## config.mk

```make
export PLATFORM = asap7
export DESIGN_NAME = node_cfg_loader_flat
export DESIGN_NICKNAME = d
export VERILOG_FILES = /design/src/rtl/node_cfg_loader_pkg.sv /design/src/rtl/node_cfg_loader_if.sv /design/src/rtl/node_cfg_loader_page_check.sv /design/src/rtl/node_cfg_loader.sv /design/src/flat_wrapper.sv
export SDC_FILE = /design/constraint.sdc
export NUM_CORES = 1
export LEC_CHECK = 0
export ABC_AREA = 1
export ABC_CLOCK_PERIOD_IN_PS = 579
export BUFFER_PORTS_ARGS = -buffer_cell BUFx4_ASAP7_75t_R
export CORE_UTILIZATION = 28
export CORNER = WC
export CTS_CLUSTER_SIZE = 8
export DETAILED_ROUTE_END_ITERATION = 12
export SLEW_MARGIN = 20
export SYNTH_ARGS = -nofsm -noshare
export SYNTH_HDL_FRONTEND = slang
export SYNTH_SLANG_ARGS = --single-unit
```

## constraint.sdc

```tcl
# times in ps, capacitances in fF
create_clock -name clk -period 579 [get_ports clk]
set_input_delay 57.9 -clock clk [delete_from_list [all_inputs] [get_ports clk]]
set_output_delay 57.9 -clock clk [all_outputs]
set_load 1 [all_outputs]
```

## src/rtl/node_cfg_loader_pkg.sv

```systemverilog
// ---------------------------------------------------------------------------
// node_cfg_pkg
// Shared definitions for the boot-time configuration loader:
//   - state_t      : loader FSM states
//   - page_t       : one 8-byte EEPROM configuration page (byte 0 in [0])
//   - OFS_*        : byte offsets inside the page
//   - DEF_*        : default magic byte and receiver node IDs
//   - page_xor()   : XOR of all eight page bytes (zero on a consistent page)
// ---------------------------------------------------------------------------
package node_cfg_pkg;

  typedef enum logic [2:0] {
    ST_INIT_WAIT,
    ST_REQ,
    ST_WAIT_DONE,
    ST_CHECK,
    ST_RETRY_GAP,
    ST_DONE,
    ST_FAIL
  } state_t;

  localparam int PAGE_BYTES = 8;

  typedef logic [PAGE_BYTES-1:0][7:0] page_t;

  localparam logic [2:0] OFS_NODE_ID = 3'd0;
  localparam logic [2:0] OFS_MAGIC   = 3'd1;
  localparam logic [2:0] OFS_FLAGS   = 3'd2;
  localparam logic [2:0] OFS_CSUM    = 3'd7;

  localparam logic [7:0] DEF_CFG_MAGIC     = 8'hA5;
  localparam logic [7:0] DEF_RECEIVER_ID_1 = 8'd2;
  localparam logic [7:0] DEF_RECEIVER_ID_2 = 8'd3;

  // The checksum byte is chosen so that this reduction is zero.
  function automatic logic [7:0] page_xor(input page_t p);
    return p[0] ^ p[1] ^ p[2] ^ p[3] ^ p[4] ^ p[5] ^ p[6] ^ p[7];
  endfunction

endpackage

```

## src/rtl/node_cfg_loader_if.sv

```systemverilog
// ---------------------------------------------------------------------------
// node_cfg_loader_if
// Handshake between the configuration loader and the EEPROM page reader.
//   start : one-cycle read request from the loader
//   busy  : reader cannot accept a request
//   done  : one-cycle completion pulse; page is valid in that cycle
//   page  : the eight bytes read from the EEPROM
// master = loader side, slave = reader side.
// ---------------------------------------------------------------------------
interface node_cfg_loader_if;

  logic               start;
  logic               busy;
  logic               done;
  node_cfg_pkg::page_t page;

  modport master (output start, input busy, input done, input page);
  modport slave  (input start, output busy, output done, output page);

endinterface

```

## src/rtl/node_cfg_loader_page_check.sv

```systemverilog
// ---------------------------------------------------------------------------
// cfg_page_check
// Combinational validation of a captured configuration page.
//   page    : eight shadow bytes (byte 0 in page[0])
//   page_ok : magic byte matches CFG_MAGIC and the XOR of all bytes is zero
// ---------------------------------------------------------------------------
module cfg_page_check
  import node_cfg_pkg::*;
#(
  parameter logic [7:0] CFG_MAGIC = DEF_CFG_MAGIC
) (
  input  page_t page,
  output logic  page_ok
);

  assign page_ok = (page[OFS_MAGIC] == CFG_MAGIC) && (page_xor(page) == 8'h00);

endmodule

```

## src/rtl/node_cfg_loader.sv

```systemverilog
// ---------------------------------------------------------------------------
// node_cfg_loader
// Boot-time configuration sequencer. After a power-up settle delay it asks
// the EEPROM reader for one page, waits for it with a timeout, validates it
// and publishes node ID / flags / receiver role. Failed attempts are retried
// after an idle gap until MAX_ATTEMPTS is reached.
// Ports:
//   clk, reset     : clock, synchronous active-high reset
//   i_reload       : re-run the load (honoured only in DONE or FAIL)
//   eeprom         : request/response handshake to the page reader
//   o_node_id      : validated page byte 0
//   o_flags        : validated page byte 2
//   o_is_receiver  : node ID is one of the two receiver IDs
//   o_cfg_valid    : configuration outputs are valid
//   o_cfg_error    : all attempts failed
//   o_loading      : high while the loader is not in DONE or FAIL
//   o_attempts     : failed attempts so far
// ---------------------------------------------------------------------------
module node_cfg_loader
  import node_cfg_pkg::*;
#(
  parameter int unsigned INIT_WAIT_CYCLES = 10000000,
  parameter int unsigned TIMEOUT_CYCLES   = 2000000,
  parameter int unsigned RETRY_GAP_CYCLES = 200000,
  parameter int unsigned MAX_ATTEMPTS     = 3,
  parameter logic [7:0]  CFG_MAGIC        = DEF_CFG_MAGIC,
  parameter logic [7:0]  RECEIVER_ID_1    = DEF_RECEIVER_ID_1,
  parameter logic [7:0]  RECEIVER_ID_2    = DEF_RECEIVER_ID_2
) (
  input  logic              clk,
  input  logic              reset,
  input  logic              i_reload,
  node_cfg_loader_if.master eeprom,
  output logic [7:0]        o_node_id,
  output logic [7:0]        o_flags,
  output logic              o_is_receiver,
  output logic              o_cfg_valid,
  output logic              o_cfg_error,
  output logic              o_loading,
  output logic [3:0]        o_attempts
);

  localparam logic [31:0] INIT_LAST     = 32'(INIT_WAIT_CYCLES - 1);
  localparam logic [31:0] TIMEOUT_LAST  = 32'(TIMEOUT_CYCLES - 1);
  localparam logic [31:0] GAP_LAST      = 32'(RETRY_GAP_CYCLES - 1);
  localparam logic [3:0]  ATTEMPT_LIMIT = 4'(MAX_ATTEMPTS);

  state_t      state;
  state_t      state_d;
  // Wait, timeout and gap intervals never overlap, so one counter serves all
  // three; it restarts from zero on every state change.
  logic [31:0] cnt;
  page_t       shadow;
  logic        timed_out;
  logic        start_q;
  logic        page_ok;
  logic [3:0]  attempts_inc;

  logic        start_d;
  logic        latch_page;
  logic        timeout_hit;
  logic        attempt_pass;
  logic        attempt_fail;
  logic        reload_hit;

  cfg_page_check #(
    .CFG_MAGIC (CFG_MAGIC)
  ) u_page_check (
    .page    (shadow),
    .page_ok (page_ok)
  );

  assign attempts_inc = o_attempts + 4'd1;
  assign eeprom.start = start_q;

  always_ff @(posedge clk) begin
    if (reset) begin
      state <= ST_INIT_WAIT;
    end else begin
      state <= state_d;
    end
  end

  // NOTE: every signal driven here gets a default before the case statement;
  // a path that leaves one unassigned would infer a latch.
  always_comb begin
    state_d      = state;
    start_d      = 1'b0;
    latch_page   = 1'b0;
    timeout_hit  = 1'b0;
    attempt_pass = 1'b0;
    attempt_fail = 1'b0;
    reload_hit   = 1'b0;
    case (state)
      ST_INIT_WAIT: begin
        if (cnt == INIT_LAST) state_d = ST_REQ;
      end
      ST_REQ: begin
        if (!eeprom.busy) begin
          start_d = 1'b1;
          state_d = ST_WAIT_DONE;
        end
      end
      ST_WAIT_DONE: begin
        // A completion in the timeout cycle still counts as a completion.
        if (eeprom.done) begin
          latch_page = 1'b1;
          state_d    = ST_CHECK;
        end else if (cnt == TIMEOUT_LAST) begin
          timeout_hit = 1'b1;
          state_d     = ST_CHECK;
        end
      end
      ST_CHECK: begin
        if (page_ok && !timed_out) begin
          attempt_pass = 1'b1;
          state_d      = ST_DONE;
        end else begin
          attempt_fail = 1'b1;
          state_d      = (attempts_inc == ATTEMPT_LIMIT) ? ST_FAIL : ST_RETRY_GAP;
        end
      end
      ST_RETRY_GAP: begin
        if (cnt == GAP_LAST) state_d = ST_REQ;
      end
      ST_DONE, ST_FAIL: begin
        if (i_reload) begin
          reload_hit = 1'b1;
          state_d    = ST_REQ;
        end
      end
      default: state_d = ST_INIT_WAIT;
    endcase
  end

  // NOTE: state is updated with non-blocking assignments so every register
  // in this block sees the pre-edge values of the others.
  always_ff @(posedge clk) begin
    if (reset) begin
      cnt           <= '0;
      // NOTE: the page shadow is only eight bytes of flops, not a RAM, so it
      // is cleared with everything else and never exposes stale data.
      shadow        <= '0;
      timed_out     <= 1'b0;
      start_q       <= 1'b0;
      o_node_id     <= '0;
      o_flags       <= '0;
      o_is_receiver <= 1'b0;
      o_cfg_valid   <= 1'b0;
      o_cfg_error   <= 1'b0;
      o_loading     <= 1'b0;
      o_attempts    <= '0;
    end else begin
      cnt       <= (state_d != state) ? '0 : cnt + 32'd1;
      start_q   <= start_d;
      // Registered from the next state so it is 0 while reset is held.
      o_loading <= !(state_d inside {ST_DONE, ST_FAIL});

      if (latch_page) begin
        shadow    <= eeprom.page;
        timed_out <= 1'b0;
      end
      if (timeout_hit) timed_out <= 1'b1;

      if (attempt_pass) begin
        o_node_id     <= shadow[OFS_NODE_ID];
        o_flags       <= shadow[OFS_FLAGS];
        o_is_receiver <= (shadow[OFS_NODE_ID] == RECEIVER_ID_1) ||
                         (shadow[OFS_NODE_ID] == RECEIVER_ID_2);
        o_cfg_valid   <= 1'b1;
        o_cfg_error   <= 1'b0;
      end
      if (attempt_fail) begin
        o_attempts <= attempts_inc;
        if (attempts_inc == ATTEMPT_LIMIT) o_cfg_error <= 1'b1;
      end
      // Node ID, flags and role deliberately survive a reload.
      if (reload_hit) begin
        o_cfg_valid <= 1'b0;
        o_cfg_error <= 1'b0;
        o_attempts  <= '0;
      end
    end
  end

endmodule

```

## src/flat_wrapper.sv

```systemverilog
// flat-port wrapper written by rule: the top's interface ports become plain ports
module node_cfg_loader_flat import node_cfg_pkg::*;
#(
  parameter int unsigned INIT_WAIT_CYCLES = 10000000,
  parameter int unsigned TIMEOUT_CYCLES   = 2000000,
  parameter int unsigned RETRY_GAP_CYCLES = 200000,
  parameter int unsigned MAX_ATTEMPTS     = 3,
  parameter logic [7:0]  CFG_MAGIC        = DEF_CFG_MAGIC,
  parameter logic [7:0]  RECEIVER_ID_1    = DEF_RECEIVER_ID_1,
  parameter logic [7:0]  RECEIVER_ID_2    = DEF_RECEIVER_ID_2
)
  (clk, reset, i_reload, o_node_id, o_flags, o_is_receiver, o_cfg_valid, o_cfg_error, o_loading, o_attempts, eeprom_start, eeprom_busy, eeprom_done, eeprom_page);
  node_cfg_loader_if eeprom_i ();
  input  logic clk;
  input  logic reset;
  input  logic i_reload;
  output logic [7:0] o_node_id;
  output logic [7:0] o_flags;
  output logic o_is_receiver;
  output logic o_cfg_valid;
  output logic o_cfg_error;
  output logic o_loading;
  output logic [3:0] o_attempts;
  output wire logic [$bits(eeprom_i.start)-1:0] eeprom_start;
  input wire logic [$bits(eeprom_i.busy)-1:0] eeprom_busy;
  input wire logic [$bits(eeprom_i.done)-1:0] eeprom_done;
  input wire logic [$bits(eeprom_i.page)-1:0] eeprom_page;
  assign eeprom_start = eeprom_i.start;
  assign eeprom_i.busy = eeprom_busy;
  assign eeprom_i.done = eeprom_done;
  assign eeprom_i.page = eeprom_page;
  node_cfg_loader #(.INIT_WAIT_CYCLES(INIT_WAIT_CYCLES), .TIMEOUT_CYCLES(TIMEOUT_CYCLES), .RETRY_GAP_CYCLES(RETRY_GAP_CYCLES), .MAX_ATTEMPTS(MAX_ATTEMPTS), .CFG_MAGIC(CFG_MAGIC), .RECEIVER_ID_1(RECEIVER_ID_1), .RECEIVER_ID_2(RECEIVER_ID_2)) u_core (.clk(clk), .reset(reset), .i_reload(i_reload), .eeprom(eeprom_i), .o_node_id(o_node_id), .o_flags(o_flags), .o_is_receiver(o_is_receiver), .o_cfg_valid(o_cfg_valid), .o_cfg_error(o_cfg_error), .o_loading(o_loading), .o_attempts(o_attempts));
endmodule
```

==> results by group, run 1 <==
Setup path
  • Crit path launch: u_core.shadow[19]
  • Critical path required time: 677 ps
  • Crit end category: flip-flop
  • Largest delay share family, worst path: XOR/XNOR gates
  • Critical path class: reg2reg
  • Reg-to-reg startpoint: u_core.shadow[19]
  • CP Max Fanout: 12
  • WP data arrival: 621 ps
  • CP Buf/Inv Count: 1
  • CP max-delay cell: DFFHQNx1
  • Type of origin of the critical path: flip-flop
  • CP cell instances: XOR2x1, XOR2x2, XOR2x1, NAND3x1, NOR2x2, NAND2x2, NOR2x2, BUFx2, AOI21x1
  • Max incr delay on CP: 109 ps

STA
  • Final hold viol count: 0
  • RSZ-0062 raised after global routing: no
  • Min Clock Period, post-route: 523 ps
  • Setup TNS: 0 ps
  • Worst-case clock skew: 9.84 ps
  • Final period util: 90.3%
  • Slew headroom: 32.9%
  • Setup violators final: 0
  • Post-route setup slack: 56.2 ps
  • Max Freq: 1910 MHz
  • Pins Over Slew Limit: 0
  • Worst-margin pin slew: 215 ps

Clock network
  • Clk root buf: BUFx4
  • Htree depth: 4
  • CTS resizes: 0
  • CTS tree: built
  • CTS clk-pin slew, worst paths: 25 ps
  • Clock Latency Late Sink: 126 ps
  • Max Root-Sink Buffers: 2
  • CTS sink count: 125
  • # Post-CTS Setup Buffers: 0
  • CTS Buf Count: 17

Final layout
  • Share of layout cells above drive strength 1: 43.8%
  • Number of antenna diodes: 0
  • Register area: 36.5 um2
  • End-of-flow core utilization: 34.2%
  • Non-Filler Instances: 1000
  • Area of the multi-input gates: 51.2 um2
  • Nets: 921
  • Area growth from synthesis to layout: 19.8%
  • Fill count: 1527

Yosys
  • Post-synth net total: 818
  • Synth Cell Area: 97.6 um2
  • YS warnings: 1
  • Unique cell type count in the Yosys netlist: 34
  • Sequential area share after synthesis: 37.4%
  • Mean post-synth cell area: 0.130 um2
  • Synth Register Bits: 125
  • Synth Instances: 749

Floorplan
  • Die outline height: 20.7 um
  • Die width: 20.7 um
  • Cell Rows: 68
  • Initial Utilization: 28.5%
  • DIE AREA: 427 um2
  • Core area: 342 um2
  • Ports: 94

Global routing
  • GRT busiest layer: M2
  • M2 GRT Util: 12.9%
  • Gr usage total: 5.32%
  • Gr ovfl total: 0
  • Pin count of the biggest net entering global routing: 44
  • M4 usage: 1.65%
  • M3 usage: 9.58%
  • Vias in the first global route: 5842
  • First-pass GRT wire length: 2880 um

Route
  • DRT iter0 DRCs: 146
  • Via count: 6111
  • DR WL/cell: 1.82 um
  • Drc violations: 0
  • Routed vias/inst: 6.11
  • Drt first pass iters: 4
  • Post-route ant nets: 0
  • Total wire length: 1820 um

Power
  • Sequential Power Share: 43.5%
  • Clk pwr share: 51.5%
  • Net Sw Frac: 22.1%
  • Int Power: 0.000362 W
  • PwrDens: 3990 nW/um2
  • P_leak: 1720 nW
  • Peak supply drop: 1.74 mV
  • Switching power: 0.000103 W
  • Comb power frac: 5.0%

Place
  • Placed cell count: 901
  • Pre-CTS setup slack: 56.9 ps
  • HPWL after DPL: 1380 um
  • Routability cong.: 0.563
  • PortBufs: 93

Outcome
  • Status: finished clean

Worst hold path
  • Min-Delay Startpoint: i_reload
  • HP Class: in2reg

Job
  • Max cap viols: 0
==> cell families (layout without fill, tap and decap cells) <==
logic type	Yosys count	count (layout)	synth area share (%)
AND/OR/NAND/NOR	248	248	24.1
flip-flops	125	125	37.4
AO/OA/AOI/OAI	136	136	15.4
XOR/XNOR	77	77	12.9
buffers and inverters	163	278	10.2
==> stage by stage <==
stage	hold WS, ps	total power (W)	cell area [um2]
after floorplan	75.0	0.000216	97.6
after global placement	89.1	0.000227	106
after detailed placement	92.1	0.000227	106
after CTS	5.29	0.000471	117
after global routing	2.68	0.000479	117
final	8.99	0.000467	117
==> power groups by stage <==
stage / logic, W / clock network, W / registers (W)
6_report: 0.0000235 / 0.000240 / 0.000203
5_1_grt: 0.0000247 / 0.000251 / 0.000203
4_1_cts: 0.0000237 / 0.000245 / 0.000203
3_5_place_dp: 0.0000177 / 0 / 0.000210
3_3_place_gp: 0.0000177 / 0 / 0.000210
2_1_floorplan: 0.00000678 / 0 / 0.000210
==> per-layer routing <==
layer / vias up / wire, um
M1: 2544 / -
M2: 3297 / 820
M3: 209 / 820
M4: 61 / 98
M5: 0 / 75
M6: 0 / 0
M7: - / 0
==> path summary, 6_finish.rpt <==
| kind | end | slack [ps] | depth (start not counted) |
|---|---|---|---|
| max | u_core.o_flags[5] | 56 | 9 |
| min | u_core.o_attempts[3] | 9 | 3 |
| max reg2reg | u_core.o_flags[5] | 56 | 9 |
| min reg2reg | u_core.o_flags[1] | 89 | 1 |
==> layout by cell type (no fill, tap or decap), drive strengths merged, types with 8 or more instances in the layout <==
master	Yosys	layout
OAI21	8	8
BUF	88	192
AO21	24	24
XOR2	61	61
NAND2	97	97
AND4	11	11
DFFHQN	125	125
XNOR2	16	16
NOR2	72	72
AOI21	25	25
INV	75	84
AND2	20	20
NAND3	11	11
OA211	59	59
AND3	17	17
OA21	17	17
==> cell type report <==
type | instances | area share (%)
Timing Repair Buffer | 172 | 13.4
Clock buffer | 20 | 4.00
Tap cell | 136 | 3.39
Inverter | 75 | 2.89
Clock inverter | 11 | 1.32
Multi-Input combinational cell | 461 | 43.8
Sequential cell | 125 | 31.2
==> registers in the layout, summed over array words and instances, names as in the netlist, 3 cells and up <==
register / count
u_core.cnt: 32
u_core.o_attempts: 4
u_core.o_flags: 8
u_core.o_node_id: 8
u_core.shadow: 64
u_core.state: 3
==> repair_timing <==
item,in CTS,in global routing
setup endpoints to repair,0,0
hold endpoints to repair,69,2
hold buffers,66,2
==> Yosys cell counts (all sizes together) <==
library cell | n | area share (%)
DFFHQN | 125 | 37
NAND2 | 97 | 8.9
BUF | 88 | 6.8
INV | 75 | 3.4
NOR2 | 72 | 6.8
XOR2 | 61 | 10
OA211 | 59 | 7.1
AOI21 | 25 | 3.0
AO21 | 24 | 2.2
AND2 | 20 | 1.8
AND3 | 17 | 1.6
OA21 | 17 | 1.8
XNOR2 | 16 | 2.7
AND4 | 11 | 1.2
NAND3 | 11 | 1.8
OAI21 | 8 | 0.96
OR3 | 7 | 0.63
OR2 | 5 | 0.45
NOR3 | 4 | 0.66
OR4 | 2 | 0.21
AND5 | 1 | 0.12
AO221 | 1 | 0.15
AOI22 | 1 | 0.15
OA22 | 1 | 0.15
OR5 | 1 | 0.12
==> tightest hold or removal path: cells and delay by family <==
| kind | cells | cell delay, ps |
|---|---|---|
| buffers and inverters | 1 | 30 |
| AO/OA/AOI/OAI | 2 | 63 |
Note: power is estimated with default switching activity, not from simulation.
==> run 2: changes to the inputs <==
--- a/config.mk
+++ b/config.mk
@@ -8,10 +8,11 @@
 export ABC_AREA = 1
 export ABC_CLOCK_PERIOD_IN_PS = 579
 export BUFFER_PORTS_ARGS = -buffer_cell BUFx4_ASAP7_75t_R
-export CORE_UTILIZATION = 28
+export CORE_UTILIZATION = 45
 export CORNER = WC
 export CTS_CLUSTER_SIZE = 8
 export DETAILED_ROUTE_END_ITERATION = 12
+export PLACE_DENSITY = 0.66
 export SLEW_MARGIN = 20
 export SYNTH_ARGS = -nofsm -noshare
 export SYNTH_HDL_FRONTEND = slang
==> run 2 against run 1 <==
Compared with the run above: fmax is 2.3% lower; via count rose by 0.88%; die area shrank 35%; worst setup slack got worse by 12 ps; sequential cell count did not move; register-to-register slack worse by 12 ps; non-clock buffer count down 2; count of clock-buffer cells in the layout increased by 4; worst hold slack gained 0.97 ps; critical endpoint is now u_core.o_flags[6]; highest routed layer unchanged.
==> results by group, run 2 (synthesis results as in run 1) <==
Outcome
  • Status: finished clean

Setup path
  • Max incr delay on CP: 106 ps
  • Largest delay share family, worst path: simple AND/OR/NAND/NOR gates
  • Critical path class: reg2reg
  • Reg2reg end: u_core.o_flags[6]
  • CP cell instances: XOR2x1, XOR2x1, NAND2x1, NAND3x1, NAND2x1, NOR2x2, NAND2x2, NOR2x2, BUFx2, AOI21x1
  • Crit end category: flip-flop
  • CP max-delay cell: DFFHQNx1
  • Reg-to-reg startpoint: u_core.shadow[23]
  • Type of origin of the critical path: flip-flop
  • CP Buf/Inv Count: 1
  • Worst-case reg-to-reg path depth: 10
  • Reg-to-reg slack, setup: 44 ps
  • CP Depth: 10
  • Crit path launch: u_core.shadow[23]
  • CP Max Fanout: 13
  • WP data arrival: 630 ps
  • CP endpoint: u_core.o_flags[6]
  • Critical path required time: 674 ps

Floorplan
  • DIE AREA: 280 um2
  • Initial Utilization: 45.6%
  • Die width: 16.7 um
  • Core area: 214 um2
  • Ports: 94
  • Cell Rows: 54
  • Die outline height: 16.7 um

Global routing
  • Gr ovfl total: 0
  • First-pass GRT wire length: 2860 um
  • Pin count of the biggest net entering global routing: 59
  • Vias in the first global route: 6101
  • Gr usage total: 7.90%

Route
  • DRT iter0 DRCs: 82
  • Post-route ant nets: 0
  • DR WL/cell: 1.80 um
  • Drc violations: 0
  • Total wire length: 1750 um
  • Via count: 6165
  • Drt first pass iters: 3
  • Routed vias/inst: 6.35

Final layout
  • Share of layout cells above drive strength 1: 43.7%
  • Biggest register: u_core.shadow
  • Number of antenna diodes: 0
  • Commonest cells after routing, fill and taps aside: DFFHQNx1, NAND2x1, BUFx4, INVx1, BUFx2
  • Post-route cell area: 116 um2
  • Max reg flops: 64
  • Nets: 919
  • Area growth from synthesis to layout: 18.7%
  • Largest regs: u_core.shadow (64), u_core.cnt (32)
  • Most common cell after layout, fill and taps aside: DFFHQNx1

STA
  • Post-route setup slack: 44.0 ps
  • Worst-margin pin slew: 182 ps
  • Final period util: 92.4%
  • Pins Over Slew Limit: 0
  • Setup TNS: 0 ps
  • Min Clock Period, post-route: 535 ps
  • Slew headroom: 43.2%
  • Final hold viol count: 0
  • Max Freq: 1870 MHz
  • Worst-case clock skew: 8.52 ps
  • Hold_ws: 9.96 ps
  • RSZ-0062 raised after global routing: no
  • Setup violators final: 0

Power
  • PwrDens: 4080 nW/um2
  • P_leak: 1730 nW
  • Peak supply drop: 1.39 mV

Clock network
  • CTS tree: built
  • CTS resizes: 0
  • CTS sink count: 125
  • Max Root-Sink Buffers: 2
  • CTS clk-pin slew, worst paths: 23 ps
  • CTS Buf Count: 17
  • Clock Latency Late Sink: 123 ps
  • Clk root buf: BUFx4
  • Htree depth: 4

Place
  • HPWL after DPL: 1310 um
  • Placed cell area: 105 um2
  • Routability cong.: 0.531
  • Pre-CTS setup slack: 57.6 ps
  • PortBufs: 93

Worst hold path
  • HP Class: in2reg

Job
  • Max cap viols: 0
==> run 2: changes by cell type in the layout (fill, tap and decap cells not counted) <==
| cell | delta |
|---|---|
| INVx3 | +1 |
| INVx5 | -1 |
| BUFx2 | -2 |
| INVx6 | -1 |
| CKINVDCx5p33 | -1 |
| BUFx10 | +2 |
| CKINVDCx6p67 | -1 |
| BUFx4f | +2 |
==> run 2: layout make-up <==
cell class                      count  area (um2)
Multi-Input combinational cell    461        51.2
Clock buffer                       24        5.32
Inverter                           75        3.38
Tap cell                          108        3.15
Fill cell                        1078        98.4
Timing Repair Buffer              170        15.6
Clock inverter                      8       0.729
Sequential cell                   125        36.5
==> run 2: tightest hold or removal path: cells and delay by family <==
family / cells / cell delay, ps
compound gates: 2 / 63
buf+inv: 1 / 30
==> run 2: power breakdown <==
part           internal (W)  switching (W)  leakage, nW
registers          0.000202    0.000000471          314
clock network      0.000158      0.0000879          124
logic             0.0000144     0.00000751         1290
==> run 2: worst min path at each step <==
stage | endpoint | cells past startpoint | slack, ps | start
floorplan | u_core.shadow[10] | 1 | 75 | eeprom_page[10]
global placement | u_core.o_flags[0] | 1 | 91 | u_core.shadow[16]
detailed placement | u_core.o_flags[0] | 1 | 92 | u_core.shadow[16]
CTS | u_core.o_attempts[2] | 3 | 6 | i_reload
global route | u_core.shadow[63] | 3 | 3 | eeprom_page[63]
finish | u_core.o_attempts[3] | 3 | 10 | i_reload
==> run 2: stage by stage <==
stage,utilization (%),total power [W],std cells
after floorplan,-,0.000216,749
after global placement,49.0,0.000227,873
after detailed placement,49.0,0.000227,873
after CTS,54.1,0.000475,971
after global routing,54.1,0.000483,971
final,54.1,0.000472,971
==> run 2: metal layers <==
layer / GRT usage, % / routed length (um)
M2: 18.5 / 743
M3: 15.0 / 833
M4: 2.36 / 113
M5: 2.88 / 59
M6: 0 / 0
M7: 0 / 0
==> run 2: repair_timing <==
item / CTS / global route
endpoints found under the hold margin: 69 / 0
setup buffers: 0 / 0
hold buffers: 66 / 0
==> run 3: changes to the inputs <==
--- a/config.mk
+++ b/config.mk
@@ -12,6 +12,7 @@
 export CORNER = WC
 export CTS_CLUSTER_SIZE = 8
 export DETAILED_ROUTE_END_ITERATION = 12
+export GPL_TIMING_DRIVEN = 0
 export PLACE_DENSITY = 0.66
 export SLEW_MARGIN = 20
 export SYNTH_ARGS = -nofsm -noshare
==> run 3 against run 2 <==
Compared with the run above: largest cell class unchanged; routed wire length grew 5.0%; highest routed layer unchanged; critical path depth is 2 higher; sequential share of layout area is 0.095 points lower; worst hold slack worse by 6.0 ps; total power is 6.4% lower.
==> results by group, run 3 (synthesis results as in run 1) <==
Setup path
  • Reg2reg end: u_core.o_flags[1]
  • Reg-to-reg slack, setup: 25 ps
  • CP Max Fanout: 10
  • Reg-to-reg startpoint: u_core.shadow[23]
  • Type of origin of the critical path: flip-flop
  • Worst-case reg-to-reg path depth: 12
  • WP data arrival: 651 ps
  • Critical path class: reg2reg
  • Critical path required time: 676 ps
  • Crit end category: flip-flop

Power
  • P_leak: 1790 nW
  • Total power draw: 0.000442 W
  • Peak supply drop: 1.75 mV
  • PwrDens: 3800 nW/um2

STA
  • Pins Over Slew Limit: 0
  • Slew headroom: 69.8%
  • RSZ-0062 raised after global routing: no
  • Final period util: 95.7%
  • Post-route setup slack: 25.1 ps
  • Worst-margin pin slew: 96.5 ps
  • Worst-case clock skew: 11.6 ps
  • Setup violators final: 0
  • Setup TNS: 0 ps
  • Final hold viol count: 0
  • Min Clock Period, post-route: 554 ps
  • Max Freq: 1810 MHz

Global routing
  • Vias in the first global route: 6258
  • Pin count of the biggest net entering global routing: 17
  • First-pass GRT wire length: 3000 um
  • Gr usage total: 8.30%
  • Gr ovfl total: 0

Floorplan
  • Ports: 94
  • Die width: 16.7 um
  • Die outline height: 16.7 um
  • Core area: 214 um2
  • Initial Utilization: 45.6%
  • DIE AREA: 280 um2
  • Cell Rows: 54

Final layout
  • Most common cell after layout, fill and taps aside: DFFHQNx1
  • Commonest cells after routing, fill and taps aside: DFFHQNx1, NAND2x1, BUFx4, BUFx2, INVx1
  • Nets: 938
  • Largest regs: u_core.shadow (64), u_core.cnt (32)
  • Number of antenna diodes: 0
  • Post-route cell area: 116 um2
  • Area growth from synthesis to layout: 19.0%
  • End-of-flow core utilization: 54.2%
  • Max reg flops: 64
  • Fill count: 1093
  • Biggest register: u_core.shadow
  • Share of layout cells above drive strength 1: 44.6%

Clock network
  • CTS tree: built
  • Clock Latency Late Sink: 128 ps
  • Htree depth: 4
  • Clk root buf: BUFx4
  • Max Root-Sink Buffers: 2
  • CTS Buf Count: 17
  • CTS clk-pin slew, worst paths: 22 ps
  • CTS sink count: 125

Route
  • Post-route ant nets: 0
  • DRT iter0 DRCs: 158
  • Routed vias/inst: 6.44
  • Drt first pass iters: 4
  • Via count: 6379
  • DR WL/cell: 1.86 um
  • Total wire length: 1840 um
  • Drc violations: 0

Worst hold path
  • Min-Delay Startpoint: reset
  • HP Class: in2reg
  • WHS Path Cells: 3
  • Endpoint, Worst Hold: u_core.o_attempts[2]

Place
  • Placed cell area: 110 um2
  • PortBufs: 93
  • HPWL after DPL: 1450 um
  • Routability cong.: 0.578
  • Pre-CTS setup slack: 23.2 ps

Outcome
  • Status: finished clean

Job
  • Max cap viols: 0
[run 3: where the power goes]
part	total, W	switching (W)	internal [W]
combinational	0.0000190	0.00000676	0.0000109
sequential	0.000203	0.000000476	0.000202
clock	0.000220	0.0000881	0.000131
total	0.000442	0.0000953	0.000344
[run 3: critical path, cell delays in order (launching register included)]
cell and delay, ps:
DFFHQNx1 104, XOR2x1 61, AND2x2 49, OAI21x1 18
NAND3x1 30, NAND2x1 29, NOR2x2 26, NAND2x2 20
NOR2x2 48, INVx4 34, BUFx6f 39, AO21x1 38
AOI21x1 20
[run 3: what timing repair did]
item,4_1_cts,5_1_grt
endpoints found under the hold margin,6,0
setup buffers,0,2
setup endpoints to repair,0,3
hold buffers,6,0
gates resized for setup,0,0
[run 3: cell type report]
type	count	area [um2]	share of cell area, %
clock buffers	22	4.40	3.79
clock inverters	10	0.919	0.791
repair buffers	101	10.1	8.68
well taps	108	3.15	2.71
plain buffers	88	6.63	5.71
multi-input cells	461	51.1	44.1
flip-flops and latches	125	36.5	31.4
inverters	75	3.32	2.86
[run 3: how the worst max path moves through the flow]
stage                      start                end  slack (ps)  cells after the start
5_1_grt        u_core.shadow[23]  u_core.o_flags[3]         0.3                     12
3_3_place_gp    u_core.shadow[3]  u_core.o_flags[3]          31                     11
2_1_floorplan   u_core.shadow[9]  u_core.o_flags[1]          82                     12
3_5_place_dp    u_core.shadow[3]  u_core.o_flags[1]          23                     11
4_1_cts         u_core.shadow[3]  u_core.o_flags[1]          19                     11
6_report       u_core.shadow[23]  u_core.o_flags[1]          25                     12
[run 3: metal layers]
metal  wire (um)  GRT usage (%)
M2           790           19.7
M3           866           15.7
M4           113           2.35
M5            69           2.86
M6             0              0
M7             0              0
[run 3: per-stage QoR]
stage / instances / hold slack, ps
2_1_floorplan: 749 / 75.0
3_3_place_gp: 950 / 93.4
3_5_place_dp: 950 / 95.1
4_1_cts: 988 / 5.03
5_1_grt: 990 / 0.953
6_report: 990 / 3.92
